## src/rtl/shoot_trigger_conditioner_if.sv

```systemverilog
// Fire-key request bus between the player input block and the shot-enable stage.
// The reloadN signal exists only when AMMO_RELOAD_EN is defined.
interface shoot_trigger_conditioner_if;
  logic       keyN;
  logic       fire_enable;
  logic       shootN;
  logic       shot_pulse;
  logic [3:0] ammo_left;
  logic       out_of_ammo;
`ifdef AMMO_RELOAD_EN
  logic       reloadN;

  modport master (output keyN, fire_enable, reloadN,
                  input  shootN, shot_pulse, ammo_left, out_of_ammo);
  modport slave  (input  keyN, fire_enable, reloadN,
                  output shootN, shot_pulse, ammo_left, out_of_ammo);
`else
  modport master (output keyN, fire_enable,
                  input  shootN, shot_pulse, ammo_left, out_of_ammo);
  modport slave  (input  keyN, fire_enable,
                  output shootN, shot_pulse, ammo_left, out_of_ammo);
`endif
endinterface

```

## src/rtl/shoot_trigger_conditioner.sv

```systemverilog
// Synchronises/debounces the fire key into a fixed-width active-low shootN pulse with cooldown and ammo limit.
// Optional AMMO_RELOAD_EN adds a synchronous active-low reloadN that refills ammo outside DEBOUNCE/FIRE.
module shoot_trigger_conditioner #(
  parameter int DEBOUNCE_CYCLES = 500000,
  parameter int FIRE_CYCLES     = 4,
  parameter int COOLDOWN_CYCLES = 5000000,
  parameter int MAX_AMMO        = 8
) (
  input  logic                          clk,
  input  logic                          resetN,
  shoot_trigger_conditioner_if.slave    bus
);

  localparam int CNT_MAX0 = (DEBOUNCE_CYCLES > FIRE_CYCLES) ? DEBOUNCE_CYCLES : FIRE_CYCLES;
  localparam int CNT_MAX  = (CNT_MAX0 > COOLDOWN_CYCLES) ? CNT_MAX0 : COOLDOWN_CYCLES;
  localparam int CNT_W    = $clog2(CNT_MAX + 1);

  localparam logic [CNT_W-1:0] CNT_ONE  = CNT_W'(1);
  localparam logic [CNT_W-1:0] DEB_END  = CNT_W'(DEBOUNCE_CYCLES);
  localparam logic [CNT_W-1:0] FIRE_END = CNT_W'(FIRE_CYCLES);
  localparam logic [CNT_W-1:0] COOL_END = CNT_W'(COOLDOWN_CYCLES);
  localparam logic [3:0]       AMMO_FULL = 4'(MAX_AMMO);

  localparam logic [2:0] IDLE         = 3'd0;
  localparam logic [2:0] DEBOUNCE     = 3'd1;
  localparam logic [2:0] FIRE         = 3'd2;
  localparam logic [2:0] COOLDOWN     = 3'd3;
  localparam logic [2:0] WAIT_RELEASE = 3'd4;

  logic [2:0]       state;
  logic [CNT_W-1:0] cnt;
  logic             key_meta;
  logic             key_s;
  logic             shoot;
  logic             pulse;
  logic [3:0]       ammo;
  logic             empty;
  logic             reload;

`ifdef AMMO_RELOAD_EN
  assign reload = ~bus.reloadN;
`else
  assign reload = 1'b0;
`endif

  always_ff @(posedge clk or negedge resetN) begin
    if (!resetN) begin
      key_meta <= 1'b1;
      key_s    <= 1'b1;
    end else begin
      key_meta <= bus.keyN;
      key_s    <= key_meta;
    end
  end

  always_ff @(posedge clk or negedge resetN) begin
    if (!resetN) begin
      state <= IDLE;
      cnt   <= '0;
      shoot <= 1'b1;
      pulse <= 1'b0;
      ammo  <= AMMO_FULL;
      empty <= 1'b0;
    end else begin
      pulse <= 1'b0;
      empty <= (ammo == '0);
      case (state)
        IDLE: begin
          if (!key_s && bus.fire_enable && ammo != '0) begin
            state <= DEBOUNCE;
            cnt   <= CNT_ONE;
          end
        end
        DEBOUNCE: begin
          if (key_s || !bus.fire_enable) begin
            state <= IDLE;
            cnt   <= '0;
          end else if (cnt == DEB_END) begin
            state <= FIRE;
            cnt   <= CNT_ONE;
            shoot <= 1'b0;
            pulse <= 1'b1;
            if (ammo != '0) ammo <= ammo - 4'd1;
          end else begin
            cnt <= cnt + CNT_ONE;
          end
        end
        FIRE: begin
          // fire_enable deliberately ignored so the pulse is never truncated
          if (cnt == FIRE_END) begin
            state <= COOLDOWN;
            cnt   <= CNT_ONE;
            shoot <= 1'b1;
          end else begin
            cnt <= cnt + CNT_ONE;
          end
        end
        COOLDOWN: begin
          if (cnt == COOL_END) begin
            state <= WAIT_RELEASE;
            cnt   <= '0;
          end else begin
            cnt <= cnt + CNT_ONE;
          end
        end
        WAIT_RELEASE: begin
          if (key_s) state <= IDLE;
        end
        default: begin
          state <= IDLE;
          cnt   <= '0;
          shoot <= 1'b1;
        end
      endcase
      // Reload overrides the registered empty flag so both refill on the same edge
      if (reload && (state == IDLE || state == COOLDOWN || state == WAIT_RELEASE)) begin
        ammo  <= AMMO_FULL;
        empty <= 1'b0;
      end
    end
  end

  assign bus.shootN      = shoot;
  assign bus.shot_pulse  = pulse;
  assign bus.ammo_left   = ammo;
  assign bus.out_of_ammo = empty;

endmodule

```

## src/flat_wrapper.sv

```systemverilog
// flat-port wrapper written by rule: the top's interface ports become plain ports
module shoot_trigger_conditioner_flat 
#(
  parameter int DEBOUNCE_CYCLES = 500000,
  parameter int FIRE_CYCLES     = 4,
  parameter int COOLDOWN_CYCLES = 5000000,
  parameter int MAX_AMMO        = 8
)
  (clk, resetN, bus_keyN, bus_fire_enable, bus_shootN, bus_shot_pulse, bus_ammo_left, bus_out_of_ammo);
  shoot_trigger_conditioner_if bus_i ();
  input  logic clk;
  input  logic resetN;
  input wire logic [$bits(bus_i.keyN)-1:0] bus_keyN;
  input wire logic [$bits(bus_i.fire_enable)-1:0] bus_fire_enable;
  output wire logic [$bits(bus_i.shootN)-1:0] bus_shootN;
  output wire logic [$bits(bus_i.shot_pulse)-1:0] bus_shot_pulse;
  output wire logic [$bits(bus_i.ammo_left)-1:0] bus_ammo_left;
  output wire logic [$bits(bus_i.out_of_ammo)-1:0] bus_out_of_ammo;
  assign bus_i.keyN = bus_keyN;
  assign bus_i.fire_enable = bus_fire_enable;
  assign bus_shootN = bus_i.shootN;
  assign bus_shot_pulse = bus_i.shot_pulse;
  assign bus_ammo_left = bus_i.ammo_left;
  assign bus_out_of_ammo = bus_i.out_of_ammo;
  shoot_trigger_conditioner #(.DEBOUNCE_CYCLES(DEBOUNCE_CYCLES), .FIRE_CYCLES(FIRE_CYCLES), .COOLDOWN_CYCLES(COOLDOWN_CYCLES), .MAX_AMMO(MAX_AMMO)) u_core (.clk(clk), .resetN(resetN), .bus(bus_i));
endmodule
```

## config.mk

```make
export PLATFORM = asap7
export DESIGN_NAME = shoot_trigger_conditioner_flat
export DESIGN_NICKNAME = d
export VERILOG_FILES = /design/src/rtl/shoot_trigger_conditioner_if.sv /design/src/rtl/shoot_trigger_conditioner.sv /design/src/flat_wrapper.sv
export SDC_FILE = /design/constraint.sdc
export NUM_CORES = 1
export LEC_CHECK = 0
export CORE_AREA = 1 1 11.2 11.4
export CORNER = BC
export DETAILED_ROUTE_END_ITERATION = 10
export DIE_AREA = 0 0 12.2 12.4
export DONT_BUFFER_PORTS = 1
export PLACE_DENSITY_LB_ADDON = 0.05
export SETUP_SLACK_MARGIN = 50.0
export SLEW_MARGIN = 10
export SYNTH_ARGS = -nofsm -noshare
export SYNTH_HDL_FRONTEND = slang
export SYNTH_SLANG_ARGS = --single-unit
```

## constraint.sdc

```tcl
# times in ps, capacitances in fF
create_clock -name clk -period 320 [get_ports clk]
set_clock_uncertainty 5 [all_clocks]
set_input_delay 32 -clock clk [delete_from_list [all_inputs] [get_ports clk]]
set_output_delay 32 -clock clk [all_outputs]
set_load 1 [all_outputs]
```

==> reports/results.ini, run 1 <==
[status]
status = completed

[power_and_ir_drop]
p_sw_mw = 0.227
seq_power_share = 0.284
p_int_mw = 0.307
leakage_nw = 16.6
max-vdd-ir-drop_v = 0.00550
power_frac_clock = 0.266
p_comb_frac = 0.450
switching_share = 0.426
p_per_area_mw_per_mm2 = 15300

[worst_setup_path]
reg2reg_setup_slack_ps = 58
startpoint_type = flip-flop
criticalPathCategory = flip-flop to flip-flop
required_ps = 341
crit_path_end_kind = flip-flop
crit_start = u_core.cnt[3]
path_max_fanout = 7
reg2reg_to = u_core.cnt[22]
endpoint = u_core.cnt[22]
crit_path_max_incr_delay_ps = 63
critical_path_arrival_ps = 283
r2r_start = u_core.cnt[3]
cp_cell_sequence = OR5x1, OR4x1, OR2x2, OR4x1, XOR2x2, AND2x2
r2r_cells = 6
crit_buf_inv = 0
crit_top_cell = OR4x1
crit_slowest_cell = DFFASRHQNx1
path_depth = 6
cp_top_family = simple AND/OR/NAND/NOR gates

[global_route]
track_usage = 0.0537
grt_pass1_wl_um = 998
grt_overflow = 0
grt_max_degree = 36
grt_pass1_vias = 1936

[clocking]
htreeDepth = 2
clk_pin_slew_ps = 25
cts_buffers = 5
clk_path_buf_depth = 2
cts.sinks = 35
tritoncts = done
clock_latency_ps = 39
cts_root_buf = BUFx2

[timing]
relSlewSlack = 0.604
rsz0062_at_grt = false
setup_tns_ps = 0
worst_slew_pin_slew_ps = 127
hold_viol = 0
post-route-period-util = 0.818
drv_slew = 0
min_period_ps = 262
max_freq_ghz = 3.82
finalSetupViolCount = 0

[layout]
fin_nets = 252
drive_gt1_frac = 0.229
num-fill-cells = 534
area_delta_synth_final_pct = 15.9
fin_cells = 325
antennaDiodeCount = 0

[routing]
drt_iter0_drc = 44
postRouteAntennaNets = 0
drc = 0
dr.pass1.iters = 3
num_vias = 2072
routed_wl_um = 630
routed_via_density = 6.38
wl_per_cell_um = 1.94

[logic_synthesis]
synth_top_area_share = 0.441
synth.most_common_cell = DFFASRHQNx1
synth-main-ff-cell = DFFASRHQNx1
ys_top_cells_by_count = DFFASRHQNx1 (35), NAND2x1 (22), INVx1 (20), OR4x1 (16), OR3x1 (12)
yosysUniqueCellTypes = 32
synth_adder_area_share = 0
synth_seq_cells = 35
syn_inst = 208
synth_area_per_cell_um2 = 0.145
ys_warn_count = 1
synthTopCellsByArea = DFFASRHQNx1 (44%), NAND2x1 (6.4%), OR4x1 (5.4%)
async_flop_share = 1.00
synth_compound_area_frac = 0.143
synth_xor_area_frac = 0.0426
seq_area_frac_synth = 0.441
synth_simple_gate_area_frac = 0.316
yosys.area.top_type = DFFASRHQNx1
synth_comb_area_leader = simple AND/OR/NAND/NOR gates
synth_area_um2 = 30.1

[floorplanning]
die_h_um = 12.4
rows = 38
dieArea_um2 = 151
start_util = 0.289
io_pins = 11
core_area_um2 = 104
die_x_um = 12.2

[run]
maxCapViolations = 0

[worst_hold_path]
hp-class = input pin to asynchronous set/reset pin

[placed_design]
dpl.hpwl_um = 461
numPortBuffers = 0
place.gp.congestion = 0.542
dp_cells = 311

-- layout by cell type, fill, tap and decap left out, types with 2 or more instances in the layout --
cell type / Yosys / routed
AND2x2: 11 / 11
AND3x1: 11 / 11
AND4x1: 8 / 8
AND5x1: 2 / 2
AO21x1: 4 / 4
AO22x1: 3 / 3
AO32x1: 2 / 2
AOI21x1: 2 / 2
AOI221x1: 2 / 2
BUFx12: 0 / 3
BUFx2: 6 / 9
BUFx3: 3 / 4
DFFASRHQNx1: 35 / 35
INVx1: 20 / 20
NAND2x1: 22 / 21
NAND3x1: 3 / 3
NOR2x1: 4 / 4
OA211x2: 6 / 6
OA21x2: 4 / 4
OAI21x1: 7 / 7
OR2x2: 8 / 8
OR3x1: 12 / 12
OR4x1: 16 / 16
OR5x1: 2 / 2
TIEHIx1: 1 / 35
XNOR2x2: 4 / 4
XOR2x2: 4 / 4
-- metal layers --
layer / vias to the layer above / global-route usage / routed length, µm
M1: 779 / - / -
M2: 1215 / 0.123 / 278
M7: - / 0 / 0
M5: 0 / 0.0163 / 15
M6: 0 / 0 / 0
M3: 61 / 0.109 / 311
M4: 17 / 0.0132 / 24
-- per-stage QoR --
stage | power, mW | hold WS, ps | area (µm²) | util | worst slack [ps]
2_1_floorplan | 0.365 | 1.21 | 31.6 | - | 84.1
3_3_place_gp | 0.384 | 11.3 | 33.3 | 0.319 | 46.5
3_5_place_dp | 0.381 | 11.4 | 33.3 | 0.319 | 43.8
4_1_cts | 0.533 | 5.63 | 34.7 | 0.333 | 55.8
5_1_grt | 0.558 | 5.20 | 34.9 | 0.335 | 50.2
6_report | 0.534 | 3.23 | 34.9 | 0.335 | 58.1
-- layout make-up --
cell class              count  area (µm²)  area share
repair buffers              9       0.787      0.0226
flip-flops and latches     35        13.3       0.380
multi-input cells         142        15.2       0.434
well taps                  76        2.22      0.0635
clock buffers               8        1.06      0.0305
inverters                  20       0.875      0.0251
tie cells                  35        1.53      0.0439
-- timing repair --
action / 4_1_cts / 5_1_grt
hold endpoints to repair: 36 / 0
setup endpoints to repair: 5 / 1
setup buffers: 0 / 2
hold buffers: 4 / 0
gates resized for setup: 1 / 0
-- how the worst min path moves through the flow --
stage / start / to / slack, ps / cells after the start
after floorplan: resetN / u_core.bus.ammo_left[3] / 1 / 0
after global placement: resetN / u_core.cnt[4] / 11 / 0
after detailed placement: resetN / u_core.cnt[4] / 11 / 0
after CTS: bus_keyN / u_core.key_meta / 6 / 3
after global routing: bus_keyN / u_core.key_meta / 5 / 3
final: resetN / u_core.cnt[8] / 3 / 1
-- power by group through the flow --
| stage | logic (mW) | clock network (mW) | registers (mW) |
|---|---|---|---|
| floorplan | 0.221 | 0 | 0.144 |
| CTS | 0.231 | 0.146 | 0.156 |
| global route | 0.254 | 0.151 | 0.153 |
| detailed placement | 0.222 | 0 | 0.159 |
| finish | 0.240 | 0.142 | 0.152 |
| global placement | 0.224 | 0 | 0.160 |
-- worst reg2reg max path, stage delays in order (launching register included) --
cell         delay [ps]
DFFASRHQNx1          63
OR5x1                43
OR4x1                36
OR2x2                27
OR4x1                34
XOR2x2               27
AND2x2               14
-- sequential cells by signal, indices dropped and copies added (netlist names) --
name / cells
u_core.state: 3
u_core.bus.shot_pulse: 1
u_core.bus.ammo_left: 4
u_core.key_s: 1
u_core.bus.out_of_ammo: 1
u_core.bus.shootN: 1
u_core.key_meta: 1
u_core.cnt: 23
-- cells by family after synthesis --
group | after synthesis
and+or+nand+nor | 100
DFF | 35
AOI/OAI and AO/OA | 34
buffers and inverters | 30
xor gates and xnor gates | 8
other | 1
Note: power is estimated with default switching activity, not from simulation.
==> run 2: changes to the inputs <==
==> constraint.sdc (replaced) <==
# times in ps, capacitances in fF
create_clock -name clk -period 220 [get_ports clk]
set_clock_uncertainty 5 [all_clocks]
set_input_delay 22 -clock clk [delete_from_list [all_inputs] [get_ports clk]]
set_output_delay 22 -clock clk [all_outputs]
set_load 1 [all_outputs]
==> run 2 against run 1 <==
The run now ends with negative setup slack unresolved. Combinational power is 120% higher. Fmax grew 14%. Worst hold slack better by 2.4 ps. Routed wire length is 13% higher. Sequential power increased by 36%. Design area is 21% higher. Count of clock-buffer cells in the layout down 1. Critical path type unchanged. Largest power group unchanged. Highest routed layer unchanged.
==> reports/results.ini, run 2 (same netlist as run 1, synthesis figures left out) <==
[status]
status = finished, violations left
failed_checks = negative setup slack

[worst_setup_path]
critical_path_arrival_ps = 251  ; -32 ps
crit_slowest_cell = DFFASRHQNx1
path_depth = 6  ; unchanged
criticalPathCategory = flip-flop to flip-flop
cp_top_family = simple AND/OR/NAND/NOR gates
path_max_fanout = 4  ; -3
crit_top_cell = OR4x1
crit_path_max_incr_delay_ps = 47  ; -16 ps
crit_path_end_kind = flip-flop
startpoint_type = flip-flop
cp_cell_sequence = OR5x1, OR4x1, OR2x2, OR4x1, XOR2x2, AND2x2
crit_buf_inv = 0  ; unchanged
r2r_cells = 6  ; unchanged
required_ps = 242  ; -100 ps

[run]
maxCapViolations = 0  ; unchanged

[routing]
drt-m2-wl_um = 306  ; +10%
drt_iter0_drc = 38  ; -14%
wl_per_cell_um = 1.76  ; -9.2%
dr.pass1.iters = 2  ; -1
drc = 0  ; unchanged
postRouteAntennaNets = 0  ; unchanged
routed_wl_um = 709  ; +13%
routed_via_density = 5.94  ; -6.8%
wl_m4_um = 37  ; +54%
num_vias = 2395  ; +16%
dr_wl_m3_um = 345  ; +11%

[floorplanning]
die_x_um = 12.2  ; unchanged
die_h_um = 12.4  ; unchanged
core_area_um2 = 104  ; unchanged
start_util = 0.289  ; unchanged
rows = 38  ; unchanged
dieArea_um2 = 151  ; unchanged
io_pins = 11  ; unchanged

[layout]
mostFrequentLayoutCells = BUFx3 (77), DFFASRHQNx1 (35), TIEHIx1 (35)
antennaDiodeCount = 0  ; unchanged
fin_nets = 331  ; +31%
layout_commonest_cell = BUFx3
area_delta_synth_final_pct = 40.1
largest_reg_flops = 23  ; unchanged
drive_gt1_frac = 0.440  ; +0.211
top_register = u_core.cnt
fin_cells = 403  ; +24%
design_area_um2 = 42.2  ; +21%

[placed_design]
place.gp.congestion = 0.556  ; +2.6%
dpl.hpwl_um = 540  ; +17%
place_ws_ps = -10.9  ; -54.6 ps
dpl_cell_area_um2 = 39.0  ; +17%
dp_cells = 373  ; +20%
numPortBuffers = 0  ; unchanged

[clocking]
cts.sinks = 35  ; unchanged
cts_buffers = 5  ; unchanged
htreeDepth = 2  ; unchanged
clk_path_buf_depth = 2  ; unchanged
tritoncts = done
clk_pin_slew_ps = 24  ; about the same
clock_latency_ps = 39  ; about the same
cts_root_buf = BUFx2

[timing]
min_period_ps = 230  ; -32.4 ps
worst_slew_pin_slew_ps = 124  ; -2.95 ps
setup_slack_ps = -9.51  ; -67.6 ps
relSlewSlack = 0.613  ; +0.00921
post-route-period-util = 1.04  ; +0.225
drv_slew = 0  ; unchanged
max_freq_ghz = 4.36  ; +14%
rsz0062_at_grt = true
finalSetupViolCount = 11  ; +11
hold_viol = 0  ; unchanged

[global_route]
grt_overflow = 0  ; unchanged
track_usage = 0.0607  ; +0.00705
grt_max_degree = 36  ; unchanged
grt_pass1_vias = 2170  ; +12%
grt_pass1_wl_um = 1120  ; +12%

[power_and_ir_drop]
leakage_nw = 27.2  ; +64%
max-vdd-ir-drop_v = 0.0104  ; +88%
p_per_area_mw_per_mm2 = 21200  ; +39%
total_power_mw = 0.895  ; +68%

[worst_hold_path]
hp-class = input pin to asynchronous set/reset pin

run 2: cell count changes in the layout (fill, tap and decap cells not counted), moves of 3 or more:
cell / previous run / this run
BUFx3: 4 / 77
BUFx6f: 1 / 5
AO22x1: 3 / 0
AO22x2: 0 / 3
run 2: final cells by class:
type | instances | area [µm²]
Tie cell | 35 | 1.53
Inverter | 20 | 0.889
Clock buffer | 7 | 0.773
Tap cell | 76 | 2.22
Multi-Input combinational cell | 142 | 15.6
Fill cell | 570 | 62.0
Timing Repair Buffer | 88 | 7.90
Sequential cell | 35 | 13.3
run 2: through the flow:
stage / hold WS (ps) / setup TNS [ps] / util
3_5_place_dp: 1.19 / -43.1 / 0.375
3_3_place_gp: 1.20 / -41.6 / 0.375
5_1_grt: 5.32 / -119 / 0.405
6_report: 5.63 / -33.7 / 0.405
2_1_floorplan: -8.79 / -65.6 / -
4_1_cts: 6.16 / -39.8 / 0.399
run 2: worst reg2reg max path, stage delays in order, from the launching register on:
cell and delay (ps):
DFFASRHQNx1 47, OR5x1 37, OR4x1 37, OR2x2 22
OR4x1 30, XOR2x2 26, AND2x2 14
run 2: where the power goes:
part / switching, mW / internal [mW]
clock: 0.0815 / 0.0816
sequential: 0.0177 / 0.188
combinational: 0.268 / 0.258
total: 0.367 / 0.528
run 2: worst paths after layout:
check | start | end | slack [ps]
setup / recovery | u_core.cnt[3] | u_core.cnt[22] | -10
max in group asynchronous | resetN | u_core.key_s | 149
setup reg to reg | u_core.cnt[3] | u_core.cnt[22] | -10
hold / removal | resetN | u_core.cnt[5] | 6
min in group clk | bus_fire_enable | u_core.bus.shootN | 8
hold reg to reg | u_core.key_meta | u_core.key_s | 26
run 2: layer usage:
| layer | vias up | part of all wire | track usage |
|---|---|---|---|
| M1 | 935 | - | - |
| M2 | 1359 | 0.43 | 0.141 |
| M3 | 83 | 0.49 | 0.121 |
| M4 | 18 | 0.052 | 0.0147 |
| M5 | 0 | 0.027 | 0.0199 |
| M6 | 0 | 0 | 0 |
| M7 | - | 0 | 0 |
run 2: repair_timing:
item,4_1_cts,5_1_grt
hold buffers,6,0
setup endpoints to repair,32,32
pin swaps,18,17
gates resized for setup,6,3
hold endpoints to repair,36,0
setup buffers,11,6
